[src/rtl/prog_loader_pkg.sv]
// Shared definitions for the boot-time program loader: FSM encoding and sizing.
package prog_loader_pkg;

    typedef enum logic [2:0] {
        S_IDLE  = 3'd0,
        S_LEN   = 3'd1,
        S_DATA  = 3'd2,
        S_WRITE = 3'd3,
        S_CSUM  = 3'd4,
        S_DONE  = 3'd5,
        S_ERR   = 3'd6
    } state_t;

    localparam logic [7:0] SYNC_BYTE_DEF = 8'hA5;
    localparam int         MAX_LEN_DEF   = 32;
    localparam int         ADDR_W        = 5;

endpackage

[src/rtl/prog_loader_csum8.sv]
// 8-bit modular checksum accumulator; carry out of the sum is discarded.
module csum8 (
    input  logic       clk,
    input  logic       rst_n,
    input  logic       clr,
    input  logic       add_en,
    input  logic [7:0] data,
    output logic [7:0] sum
);

    always_ff @(posedge clk or negedge rst_n) begin
        if (!rst_n)
            sum <= '0;
        else if (clr)
            sum <= '0;
        else if (add_en)
            sum <= sum + data;
    end

endmodule

[src/rtl/prog_loader.sv]
// Byte-stream program loader: receives SYNC/LEN/DATA/CSUM frames, writes program
// memory one byte per two cycles and holds the CPU in reset until a frame verifies.
module prog_loader
    import prog_loader_pkg::*;
#(
    parameter logic [7:0] SYNC_BYTE = SYNC_BYTE_DEF,
    parameter int         MAX_LEN   = MAX_LEN_DEF
) (
    input  logic              clk_i,
    input  logic              rst_i,
    input  logic              rx_valid_i,
    input  logic [7:0]        rx_data_i,
    output logic              rx_ready_o,
    output logic              pm_we_o,
    output logic [ADDR_W-1:0] pm_addr_o,
    output logic [7:0]        pm_data_o,
    output logic              cpu_rst_o,
    output logic              busy_o,
    output logic              done_o,
    output logic              err_o
);

    localparam logic [7:0] MAX_LEN_B = 8'(MAX_LEN);

    state_t            state, state_d;
    logic [ADDR_W-1:0] addr_q, addr_d;
    logic [7:0]        len_q, len_d;
    logic [7:0]        data_q, data_d;
    logic              cpu_rst_q, cpu_rst_d;
    logic              done_q, done_d;
    logic              err_q, err_d;
    logic              acc;
    logic              is_sync;
    logic              csum_clr;
    logic              csum_add;
    logic [7:0]        sum;

    assign rx_ready_o = (state != S_WRITE);
    assign acc        = rx_valid_i && rx_ready_o;
    assign is_sync    = (rx_data_i == SYNC_BYTE);
    assign pm_we_o    = (state == S_WRITE);
    assign pm_addr_o  = addr_q;
    assign pm_data_o  = data_q;
    assign cpu_rst_o  = cpu_rst_q;
    assign done_o     = done_q;
    assign err_o      = err_q;
    assign busy_o     = (state == S_LEN) || (state == S_DATA) ||
                        (state == S_WRITE) || (state == S_CSUM);

    csum8 u_csum (
        .clk    (clk_i),
        .rst_n  (rst_i),
        .clr    (csum_clr),
        .add_en (csum_add),
        .data   (rx_data_i),
        .sum    (sum)
    );

    always_comb begin
        state_d   = state;
        addr_d    = addr_q;
        len_d     = len_q;
        data_d    = data_q;
        cpu_rst_d = cpu_rst_q;
        done_d    = done_q;
        err_d     = err_q;
        csum_clr  = 1'b0;
        csum_add  = 1'b0;
        case (state)
            S_IDLE, S_DONE, S_ERR: begin
                if (acc && is_sync) begin
                    state_d   = S_LEN;
                    cpu_rst_d = 1'b1;
                    done_d    = 1'b0;
                    err_d     = 1'b0;
                end
            end
            S_LEN: begin
                if (acc) begin
                    if (rx_data_i == 8'd0 || rx_data_i > MAX_LEN_B) begin
                        state_d   = S_ERR;
                        err_d     = 1'b1;
                        cpu_rst_d = 1'b1;
                    end else begin
                        state_d  = S_DATA;
                        len_d    = rx_data_i;
                        addr_d   = '0;
                        csum_clr = 1'b1;
                    end
                end
            end
            S_DATA: begin
                if (acc) begin
                    data_d   = rx_data_i;
                    csum_add = 1'b1;
                    state_d  = S_WRITE;
                end
            end
            S_WRITE: begin
                // The last write leaves the address at LEN-1 so a full frame never wraps.
                if (8'(addr_q) + 8'd1 < len_q) begin
                    addr_d  = addr_q + 1'b1;
                    state_d = S_DATA;
                end else begin
                    state_d = S_CSUM;
                end
            end
            S_CSUM: begin
                if (acc) begin
                    if (rx_data_i == sum) begin
                        state_d   = S_DONE;
                        done_d    = 1'b1;
                        cpu_rst_d = 1'b0;
                    end else begin
                        state_d   = S_ERR;
                        err_d     = 1'b1;
                        cpu_rst_d = 1'b1;
                    end
                end
            end
            default: state_d = S_IDLE;
        endcase
    end

    always_ff @(posedge clk_i or negedge rst_i) begin
        if (!rst_i) begin
            state     <= S_IDLE;
            addr_q    <= '0;
            len_q     <= '0;
            data_q    <= '0;
            cpu_rst_q <= 1'b1;
            done_q    <= 1'b0;
            err_q     <= 1'b0;
        end else begin
            state     <= state_d;
            addr_q    <= addr_d;
            len_q     <= len_d;
            data_q    <= data_d;
            cpu_rst_q <= cpu_rst_d;
            done_q    <= done_d;
            err_q     <= err_d;
        end
    end

endmodule

[config.mk]
export PLATFORM = ihp-sg13g2
export DESIGN_NAME = prog_loader
export DESIGN_NICKNAME = d
export VERILOG_FILES = /design/src/rtl/prog_loader_pkg.sv /design/src/rtl/prog_loader_csum8.sv /design/src/rtl/prog_loader.sv
export SDC_FILE = /design/constraint.sdc
export NUM_CORES = 1
export LEC_CHECK = 0
export BUFFER_PORTS_ARGS = -buffer_cell sg13g2_buf_2
export CORE_MARGIN = 35
export CORE_UTILIZATION = 57
export DETAILED_ROUTE_END_ITERATION = 10
export MAX_ROUTING_LAYER = Metal4
export PLACE_DENSITY = 0.8
export SLEW_MARGIN = 20
export SYNTH_ARGS = -nofsm -noshare
export SYNTH_HDL_FRONTEND = slang
export SYNTH_SLANG_ARGS = --single-unit
[constraint.sdc]
create_clock -name clk_i -period 1.8 [get_ports clk_i]
set_input_delay 0.36 -clock clk_i [delete_from_list [all_inputs] [get_ports clk_i]]
set_output_delay 0.36 -clock clk_i [all_outputs]
set_load 0.01 [all_outputs]
==> metrics, run 1 <==
outcome completed; Worst-path clk slew 0.04 ns; # setup viols final 0; sequential fraction of the synthesis area 0.404; Die W 156 um; clock network latency to the later pin of the worst-skew pair 0.22 ns; vias in the first global route 2097; switching power share of the total 0.313; count of distinct cell types in the synthesized netlist 30; Worst Setup End Kind flop; pin count of the biggest net entering global routing 9; net switching power figure 1.01 mW; total of warnings raised by yosys 1; count of nets left with antenna violations after detail routing 0; area inside the core boundary 0.00715 mm^2; P_leak 172 nW; post-CTS setup repair buffer count 0; largest buffer count on any clock path 2; leading cell type in the layout, fill and taps excluded sg13g2_o21ai_1; share of final-layout standard cells stronger than drive strength 1 0.121; count of final hold-check violations 0; most area-hungry cell type in the Yosys netlist sg13g2_dfrbpq_1; combinational cell fraction of total power 0.366; die area 0.0244 mm^2; Gates resized, CTS repair 0; detailed-routing iteration count for the pre-antenna-repair pass 4; number of antenna cells inserted 0; tapcell count 0; gate count of the mapped netlist 286; count of H-tree levels built during CTS 3; Design Area, Final 0.00468 mm^2; CTS tree built; hold buffer count at cts 0; commonest non-fill, non-tap cells in the layout sg13g2_o21ai_1, sg13g2_dfrbpq_1, sg13g2_nand2_1, sg13g2_buf_2, sg13g2_nor2_1; number of top-level pins 30; Total Negative Setup Slacks 0 ns; fraction of synthesized cell area in xor and xnor cells 0.0615; crit path max fanout 6; count of nets after finishing 347; global routing usage summed across all routing layers 0.0631; prevailing post-synth register cell sg13g2_dfrbpq_1; routability cong. 0.593; overall routed net length 8110 um; vias 2112; DP Wirelength 6300 um; max-cap check violation count 0; simple-gate share of the synthesized area 0.257; arrival time reported for the critical path endpoint 1.72 ns; cell area reported after detailed placement 0.00452 mm^2; final routed wire length divided by cell count 23.9 um; Worst VDD drop 0.00431 V; number of max-fanout violations in the final report 0; Root Driver sg13g2_buf_4; DRC marker count from the first detailed-route iteration 141; area fraction in compound gates after synthesis 0.168; Rows 22; syn avg cell area 14.9 um^2; Port Buffer Count 29; number of buffers inserted during clock tree synthesis 9; Via-to-Cell Ratio 6.23; internal portion of total power 2.21 mW; worst relative slew slack 0.836; synth top area cells sg13g2_dfrbpq_1, sg13g2_o21ai_1, sg13g2_mux2_1; transition time of the tightest slew-check pin 0.412 ns; setup repair after global routing missed its margin false; maximum achievable frequency 612 MHz; DRC violation count after routing 0; clk sinks 35; Synth-to-Final Area Change 10.2%; die boundary height 156 um; total congestion overflow after global routing 0; share of total power in sequential cells 0.514; worst min path class flop to flop; total power per unit cell area 687 mW/mm^2; post-layout power 3.22 mW; part of the power in the clock network 0.120; first-pass GRT wire length 12800 um; Setup crit start kind flop; number of antenna violations at the first check in global routing 0; Crit Path Category flop to flop; final slew viol count 0; main combinational cell family by area after synthesis simple AND/OR/NAND/NOR gates; cell area after synthesis 0.00425 mm^2; Post-Syn Nets 297; total of flip-flops plus latches after synthesis 35; required time at the endpoint of the critical path 1.88 ns; final critical-path required period 1.63 ns; share of cell area taken by muxes after synthesis 0.0555; effective utilization at floorplan 0.595; share of the synthesized area in the top cell type 0.404; clock skew 0.00631 ns; final worst path period share 0.907
-- sequential cells by signal, summed over array words and instances, names as in the netlist --
register / count
cpu_rst_o: 1
done_o: 1
err_o: 1
len_q: 8
pm_addr_o: 5
pm_data_o: 8
state: 3
u_csum.sum: 8
-- synthesized netlist by cell type, types with 6 or more instances --
cell type        instances
sg13g2_a21o_1            8
sg13g2_a21oi_1          10
sg13g2_a221oi_1          6
sg13g2_a22oi_1           9
sg13g2_and2_1           11
sg13g2_dfrbpq_1         35
sg13g2_inv_1            14
sg13g2_mux2_1           13
sg13g2_nand2_1          30
sg13g2_nand4_1           6
sg13g2_nor2_1           27
sg13g2_nor2b_1          11
sg13g2_nor3_1            6
sg13g2_o21ai_1          37
sg13g2_xnor2_1          13
-- power groups by stage --
| stage | clock (mW) | sequential [mW] | combinational [mW] |
|---|---|---|---|
| 6_report | 0.386 | 1.65 | 1.18 |
| 5_1_grt | 0.430 | 1.68 | 1.31 |
| 4_1_cts | 0.398 | 1.65 | 1.19 |
| 3_5_place_dp | 0 | 1.66 | 1.18 |
| 3_3_place_gp | 0 | 1.65 | 1.16 |
| 2_1_floorplan | 0 | 1.64 | 0.839 |
-- worst max-delay path, cell delays in order, from the launching register on --
cell and delay (ns):
sg13g2_dfrbpq_1 0.24, sg13g2_buf_1 0.15, sg13g2_nand2_1 0.16, sg13g2_mux2_1 0.17, sg13g2_a22oi_1 0.07, sg13g2_a21o_1 0.14
sg13g2_a221oi_1 0.37, sg13g2_o21ai_1 0.14, sg13g2_o21ai_1 0.07
-- cell type report --
type	count	area (um^2)
Timing Repair Buffer	52	432
Fill cell	381	2460
Inverter	14	76.2
Clock buffer	9	131
Multi-Input combinational cell	224	2300
Sequential cell	35	1710
Clock inverter	5	27.2
-- per-stage QoR --
step,worst slack [ns],std cells,hold WS (ns),util
6_report,0.167,339,0.285,0.655
5_1_grt,0.0311,339,0.302,0.655
4_1_cts,0.209,339,0.287,0.655
3_5_place_dp,0.143,325,0.275,0.633
3_3_place_gp,0.202,325,0.274,0.633
2_1_floorplan,0.313,286,0.263,-
-- cells by family (layout without fill, tap and decap cells) --
group                  Yosys count  count (layout)
AO/OA/AOI/OAI                   70              70
XOR/XNOR                        18              18
buffers and inverters           27              80
flip-flops                      35              35
multiplexers                    13              13
AND/OR/NAND/NOR                123             123
-- path summary, 6_finish.rpt --
check | from | cells past startpoint | endpoint | slack, ns
max | pm_addr_o[0] | 8 | pm_addr_o[1] | 0.17
min | len_q[7] | 1 | len_q[7] | 0.29
max reg2reg | pm_addr_o[0] | 8 | pm_addr_o[1] | 0.17
min reg2reg | len_q[7] | 1 | len_q[7] | 0.29
max in group asynchronous | rst_i | 3 | pm_addr_o[1] | 0.98
min in group asynchronous | rst_i | 1 | u_csum.sum[0] | 0.36
-- metal layers --
metal | wire length (um) | up-vias | global-route usage | part of all wire
Metal5 | 0 | - | - | 0
Metal4 | 175 | 0 | 0 | 0.022
Metal3 | 3420 | 40 | 0.0697 | 0.42
Metal2 | 4510 | 946 | 0.118 | 0.56
Metal1 | - | 1126 | - | -
Power figures use the tool's default switching activity.
==> inputs of run 2 (changes only) <==
--- a/config.mk
+++ b/config.mk
@@ -6,9 +6,10 @@
 export NUM_CORES = 1
 export LEC_CHECK = 0
 export BUFFER_PORTS_ARGS = -buffer_cell sg13g2_buf_2
-export CORE_MARGIN = 35
+export CORE_MARGIN = 20
 export CORE_UTILIZATION = 57
 export DETAILED_ROUTE_END_ITERATION = 10
+export GPL_TIMING_DRIVEN = 0
 export MAX_ROUTING_LAYER = Metal4
 export PLACE_DENSITY = 0.8
 export SLEW_MARGIN = 20
==> run 2 against run 1 <==
  * Count of clock-buffer cells in the layout unchanged
  * Worst setup slack worse by 0.0089 ns
  * Global-route usage grew 3.7 points
  * Clock power fell by 2%
  * Clock skew shrank 0.0020 ns
  * Maximum frequency fell by 0.54%
  * Sequential share of layout area is 0.76 points lower
  * Wire length is 4.8% lower
  * Die area shrank 35%
  * Critical endpoint is now u_csum.sum[6]
  * Critical path depth grew 2
  * Register-to-register slack better by 0.04 ns
  * Worst hold slack worse by 0.00087 ns
==> metrics, run 2 (same netlist as run 1, synthesis figures left out) <==
outcome completed; share of final-layout standard cells stronger than drive strength 1 0.130 (+0.00949); least setup slack across all paths after layout 0.158 ns (-0.00895 ns); core occupancy in the finished layout 0.669 (+0.0140); count of nets after finishing 353 (+1.7%); final routed wire length divided by cell count 22.4 um (-6.4%); overall routed net length 7720 um (-4.8%); post-layout power 3.24 mW (+0.78%); transition time of the tightest slew-check pin 0.387 ns (-0.0251 ns); Die W 126 um (-19%); Worst-path clk slew 0.04 ns (about the same); commonest non-fill, non-tap cells in the layout sg13g2_o21ai_1, sg13g2_dfrbpq_1, sg13g2_buf_2, sg13g2_nand2_1, sg13g2_nor2_1; DP Wirelength 5970 um (-5.4%); count of final hold-check violations 0 (unchanged); count of H-tree levels built during CTS 3 (unchanged); Via-to-Cell Ratio 6.18 (-0.76%); vias 2133 (+0.99%); number of buffers inserted during clock tree synthesis 9 (unchanged); DRC violation count after routing 0 (unchanged); effective utilization at floorplan 0.595 (unchanged); Total Negative Setup Slacks 0 ns (unchanged); pre-CTS setup slack -0.0649 ns (-0.208 ns); required time at the endpoint of the critical path 1.90 ns (+0.02 ns); vias in the first global route 2187 (+4.3%); die boundary height 126 um (-19%); worst min path class flop to flop; arrival time reported for the critical path endpoint 1.74 ns (+0.02 ns); number of top-level pins 30 (unchanged); max-cap check violation count 0 (unchanged); worst-case hold slack 0.285 ns (-0.000870 ns); Worst Setup End Kind flop; Rows 22 (unchanged); setup repair after global routing missed its margin false; clock skew 0.00432 ns (-0.00198 ns); global routing usage summed across all routing layers 0.0998 (+0.0367); Setup crit start kind input pin; P_leak 174 nW (+1.1%); CTS tree built; final critical-path required period 1.64 ns (+0.00895 ns); clock network latency to the later pin of the worst-skew pair 0.22 ns (about the same); total congestion overflow after global routing 0 (unchanged); die area 0.0160 mm^2 (-35%); largest buffer count on any clock path 2 (unchanged); worst relative slew slack 0.846 (+0.00999); pin count of the biggest net entering global routing 9 (unchanged); hold buffer count at cts 0 (unchanged); leading cell type in the layout, fill and taps excluded sg13g2_o21ai_1; detailed-routing iteration count for the pre-antenna-repair pass 4 (unchanged); Crit Path Category input pin to flop; tapcell count 0 (unchanged); count of nets left with antenna violations after detail routing 0 (unchanged); number of antenna violations at the first check in global routing 0 (unchanged); total power per unit cell area 678 mW/mm^2 (-1.3%); crit path max fanout 8 (+2); clk sinks 35 (unchanged); maximum achievable frequency 609 MHz (-0.54%); Port Buffer Count 25 (-14%); DRC marker count from the first detailed-route iteration 135 (-4.3%); number of max-fanout violations in the final report 0 (unchanged); number of antenna cells inserted 0 (unchanged); Root Driver sg13g2_buf_4; final worst path period share 0.912 (+0.00497); # setup viols final 0 (unchanged); Worst VDD drop 0.00724 V (+68%); final slew viol count 0 (unchanged); FILL cells 360 (-5.5%); first-pass GRT wire length 13000 um (+1.7%); routability cong. 0.593 (unchanged); Synth-to-Final Area Change 12.5%; area inside the core boundary 0.00715 mm^2 (unchanged)
## run 2: cell types whose count changed in the layout (fill, tap and decap cells not counted), sizes merged
cell | previous run | this run
buf | 61 | 67
## run 2: path summary, 6_finish.rpt
path / startpoint / end / slack, ns / cells past startpoint
hold reg to reg: pm_data_o[5] / pm_data_o[5] / 0.28 / 2
setup reg to reg: pm_addr_o[0] / pm_addr_o[2] / 0.21 / 9
setup / recovery: rx_data_i[1] / u_csum.sum[6] / 0.16 / 10
min in group asynchronous: rst_i / u_csum.sum[7] / 0.43 / 2
max in group asynchronous: rst_i / len_q[0] / 0.79 / 4
hold / removal: pm_data_o[5] / pm_data_o[5] / 0.28 / 2
## run 2: area by class of cell
| cell class | instances | area (um^2) | share of cell area |
|---|---|---|---|
| clock inverter | 5 | 27.2 | 0.00569 |
| clock buffer | 9 | 131 | 0.0273 |
| inverter | 14 | 76.2 | 0.0159 |
| buffer | 13 | 158 | 0.0330 |
| timing repair buffer | 45 | 374 | 0.0782 |
| sequential | 35 | 1710 | 0.359 |
| multi-input combinational | 224 | 2300 | 0.481 |
## run 2: timing repair
action                     CTS  global route
setup endpoints to repair    0             5
setup buffers                0             1
resized for setup            0             0
## run 2: per-layer routing
layer / GRT usage / up-vias / routed length, um
Metal5: - / - / 0
Metal1: - / 1140 / -
Metal3: 0.109 / 41 / 3340
Metal2: 0.187 / 952 / 4170
Metal4: 0 / 0 / 206
## run 2: where the power goes
group	internal [mW]	switching (mW)
logic	0.583	0.642
registers	1.47	0.170
clock network	0.191	0.188
## run 2: metrics by stage
stage | instances | instance area [um^2]
floorplan | 286 | 4250
global placement | 311 | 4480
detailed placement | 330 | 4610
CTS | 344 | 4770
global route | 345 | 4780
finish | 345 | 4780
## run 2: critical path: stages
cell and delay, ns:
sg13g2_buf_2 0.10, sg13g2_or3_1 0.19, sg13g2_nor3_2 0.12, sg13g2_xnor2_1 0.16, sg13g2_and4_1 0.24, sg13g2_buf_8 0.10, sg13g2_buf_1 0.17, sg13g2_nor2_2 0.07
sg13g2_a221oi_1 0.17, sg13g2_o21ai_1 0.06
==> inputs of run 3 (changes only) <==
--- a/config.mk
+++ b/config.mk
@@ -10,9 +10,9 @@
 export CORE_UTILIZATION = 57
 export DETAILED_ROUTE_END_ITERATION = 10
 export GPL_TIMING_DRIVEN = 0
-export MAX_ROUTING_LAYER = Metal4
 export PLACE_DENSITY = 0.8
 export SLEW_MARGIN = 20
 export SYNTH_ARGS = -nofsm -noshare
 export SYNTH_HDL_FRONTEND = slang
+export SYNTH_HIERARCHICAL = 1
 export SYNTH_SLANG_ARGS = --single-unit
==> run 3 against run 2 <==
  * Synthesized cell count rose by 3.5%
  * Largest power group unchanged
  * Critical endpoint is now pm_we_o
  * Clock skew grew 0.0022 ns
  * Worst hold slack improved by 0.0015 ns
  * Largest cell class unchanged
  * Die area grew 3.1%
==> metrics, run 3 <==
worst hold path cell count 1 (-1); area fraction in compound gates after synthesis 0.146 (-0.0219); arrival time reported for the critical path endpoint 1.30 ns (-0.44 ns); gate count of the mapped netlist 296 (+3.5%); syn avg cell area 15.0 um^2 (+0.99%); Port Buffer Count 28 (+12%); Top Family by Delay on Critical Path buffers and inverters; library cell with the highest instance count after synthesis sg13g2_dfrbpq_1; area inside the core boundary 0.00730 mm^2 (+2.2%); effective utilization at floorplan 0.608 (+0.0133); Most common cell on crit path sg13g2_buf_2; Synth-to-Final Area Change 13.2%; vias 2326 (+9.0%); Post-Syn Nets 307 (+3.4%); cell area reported after detailed placement 0.00485 mm^2 (+5.1%); critical path, cell by cell buf_2, buf_1, nor2_1, nand2_2, inv_1, buf_2, buf_2; detailed-routing iteration count for the pre-antenna-repair pass 5 (+1); count of nets after finishing 369 (+4.5%); count of H-tree levels built during CTS 3 (unchanged); leading cell type in the layout, fill and taps excluded sg13g2_buf_2; prevailing post-synth register cell sg13g2_dfrbpq_1; maximum achievable frequency 602 MHz (-1.2%); critical path launch point state[2]; number of antenna violations at the first check in global routing 0 (unchanged); routed wl Metal3 3700 um (+11%); total of warnings raised by yosys 4 (+3); most used standard cells in the synthesized netlist sg13g2_dfrbpq_1, sg13g2_nor2_1, sg13g2_mux2_1; number of cells in the design after placement 345 (+4.5%); main combinational cell family by area after synthesis simple AND/OR/NAND/NOR gates; Setup crit start kind flop; clk sinks 35 (unchanged); max-cap check violation count 0 (unchanged); outcome completed; number of max-fanout violations in the final report 0 (unchanged); worst min path class flop to flop; length of routed wiring on Metal2 4530 um (+8.6%); Endpoint, Worst Hold len_q[7]; cell area after synthesis 0.00444 mm^2 (+4.5%); crit path max fanout 8 (unchanged); clock skew 0.00650 ns (+0.00217 ns); final slew viol count 0 (unchanged); share of final-layout standard cells stronger than drive strength 1 0.161 (+0.0302); Design Area, Final 0.00503 mm^2 (+5.2%); Via-to-Cell Ratio 6.44 (+4.2%); fraction of synthesized cell area in xor and xnor cells 0.0523 (-0.00920); P_leak 169 nW (-3.3%); simple-gate share of the synthesized area 0.278 (+0.0216); Crit Path Category flop to output pin; footprint of the multi-input gates 0.00252 mm^2 (+9.5%); tapcell count 0 (unchanged); CP Buf/Inv Count 5 (+2); most area-hungry cell type in the Yosys netlist sg13g2_dfrbpq_1; Rows 22 (unchanged); count of final hold-check violations 0 (unchanged); pin count of the biggest net entering global routing 9 (unchanged); Worst Setup End Kind output pin; Die W 128 um (+1.5%); launch point of the worst reg-to-reg path state[0]; global routing usage summed across all routing layers 0.0763 (-0.0235); FILL cells 360 (unchanged); vias in the first global route 2419 (+11%); largest buffer count on any clock path 2 (unchanged); Root Driver sg13g2_buf_4; number of top-level pins 30 (unchanged); CTS tree built; start point of the worst hold path len_q[7]; transition time of the tightest slew-check pin 0.284 ns (-0.103 ns); slowest cell delay on critical path 0.17 ns (-0.07 ns); final critical-path required period 1.66 ns (+0.0199 ns); DP Wirelength 6560 um (+10%); die area 0.0165 mm^2 (+3.1%); required time at the endpoint of the critical path 1.44 ns (-0.46 ns); Seq. cell area 0.00171 mm^2 (unchanged); r2r worst-path depth 12 (+3); synth top area cells sg13g2_dfrbpq_1, sg13g2_mux2_1, sg13g2_nor2_1; commonest non-fill, non-tap cells in the layout sg13g2_buf_2, sg13g2_dfrbpq_1, sg13g2_nor2_1; clock network latency to the later pin of the worst-skew pair 0.23 ns (about the same); number of buffers inserted during clock tree synthesis 9 (unchanged); Worst-path clk slew 0.04 ns (about the same); share of cell area taken by muxes after synthesis 0.0903 (+0.0348); setup repair after global routing missed its margin false; sum of Metal4 wire segment lengths after detailed routing 343 um (+67%); DRC marker count from the first detailed-route iteration 131 (-3.0%); DRC violation count after routing 0 (unchanged); r2r setup slk 0.16 ns (-0.05 ns); final worst path period share 0.923 (+0.0111); sequential fraction of the synthesis area 0.386 (-0.0175); die boundary height 128 um (+1.5%); total congestion overflow after global routing 0 (unchanged); count of distinct cell types in the synthesized netlist 35 (+17%); total power per unit cell area 703 mW/mm^2 (+3.7%); total of flip-flops plus latches after synthesis 35 (unchanged); routability cong. 0.513 (-14%); # setup viols final 0 (unchanged); worst relative slew slack 0.887 (+0.0410); overall routed net length 8570 um (+11%); hold buffer count at cts 0 (unchanged); count of nets left with antenna violations after detail routing 0 (unchanged); reg-to-reg endpoint u_csum/sum[7]; number of antenna cells inserted 0 (unchanged); cell type of the slowest stage on the worst timing path sg13g2_dfrbpq_1; Worst VDD drop 0.00437 V (-40%); first-pass GRT wire length 14000 um (+7.6%); share of the synthesized area in the top cell type 0.386 (-0.0175); Final Non-Filler Cells 361 (+4.6%); final routed wire length divided by cell count 23.7 um (+6.1%)
run 3: cell types whose count changed in the layout (fill, tap and decap cells not counted), moves of 8 or more:
cell / change
sg13g2_nand2_1: -11
sg13g2_mux2_1: +8
sg13g2_nand3_1: +14
sg13g2_xnor2_1: -8
sg13g2_a21oi_1: +10
sg13g2_o21ai_1: -18
run 3: worst max path at each step:
stage / endpoint / slack [ns] / cells after the start
after global routing: u_csum/sum[7] / 0.009 / 12
after detailed placement: u_csum/sum[5] / -0.23 / 12
after global placement: u_csum/sum[7] / -0.17 / 10
after floorplan: u_csum/sum[7] / 0.24 / 9
after CTS: u_csum/sum[5] / 0.003 / 12
final: pm_we_o / 0.14 / 7
run 3: area by class of cell:
type                            count  area share
Multi-Input combinational cell    233       0.501
Sequential cell                    35       0.341
Timing Repair Buffer               51      0.0848
Clock buffer                        9      0.0260
Buffer                             12      0.0242
Inverter                           16      0.0177
Clock inverter                      5     0.00541
run 3: what timing repair did:
action	in CTS	in global routing
endpoints found under the setup margin	0	8
gates resized for setup	0	4
setup buffers	0	2
run 3: metal layers:
| layer | share of wire | track usage | vias to the layer above |
|---|---|---|---|
| Metal1 | - | - | 1204 |
| Metal2 | 0.53 | 0.193 | 1059 |
| Metal3 | 0.43 | 0.120 | 63 |
| Metal4 | 0.040 | 0.00145 | 0 |
| Metal5 | 0 | 0 | - |
run 3: logic make-up (layout without fill, tap and decap cells):
| logic type | Yosys count | in the layout |
|---|---|---|
| buf+inv | 28 | 93 |
| simple gates | 134 | 134 |
| mux | 22 | 22 |
| compound gates | 61 | 61 |
| xor+xnor | 16 | 16 |
| flops | 35 | 35 |
run 3: per-stage QoR:
step	setup TNS (ns)	power [mW]	hold slack (ns)	setup slack, ns	util
after floorplan	0	2.69	0.263	0.238	-
after global placement	-0.348	3.05	0.275	-0.168	0.643
after detailed placement	-1.04	3.14	0.277	-0.234	0.664
after CTS	0	3.54	0.288	0.00316	0.685
after global routing	0	3.76	0.303	0.00934	0.689
final	0	3.53	0.286	0.138	0.689
run 3: power breakdown:
part           internal [mW]  switching, mW  total [mW]
Sequential              1.48          0.176        1.65
Clock                  0.192          0.202       0.394
Combinational          0.710          0.779        1.49
Total                   2.38           1.16        3.53
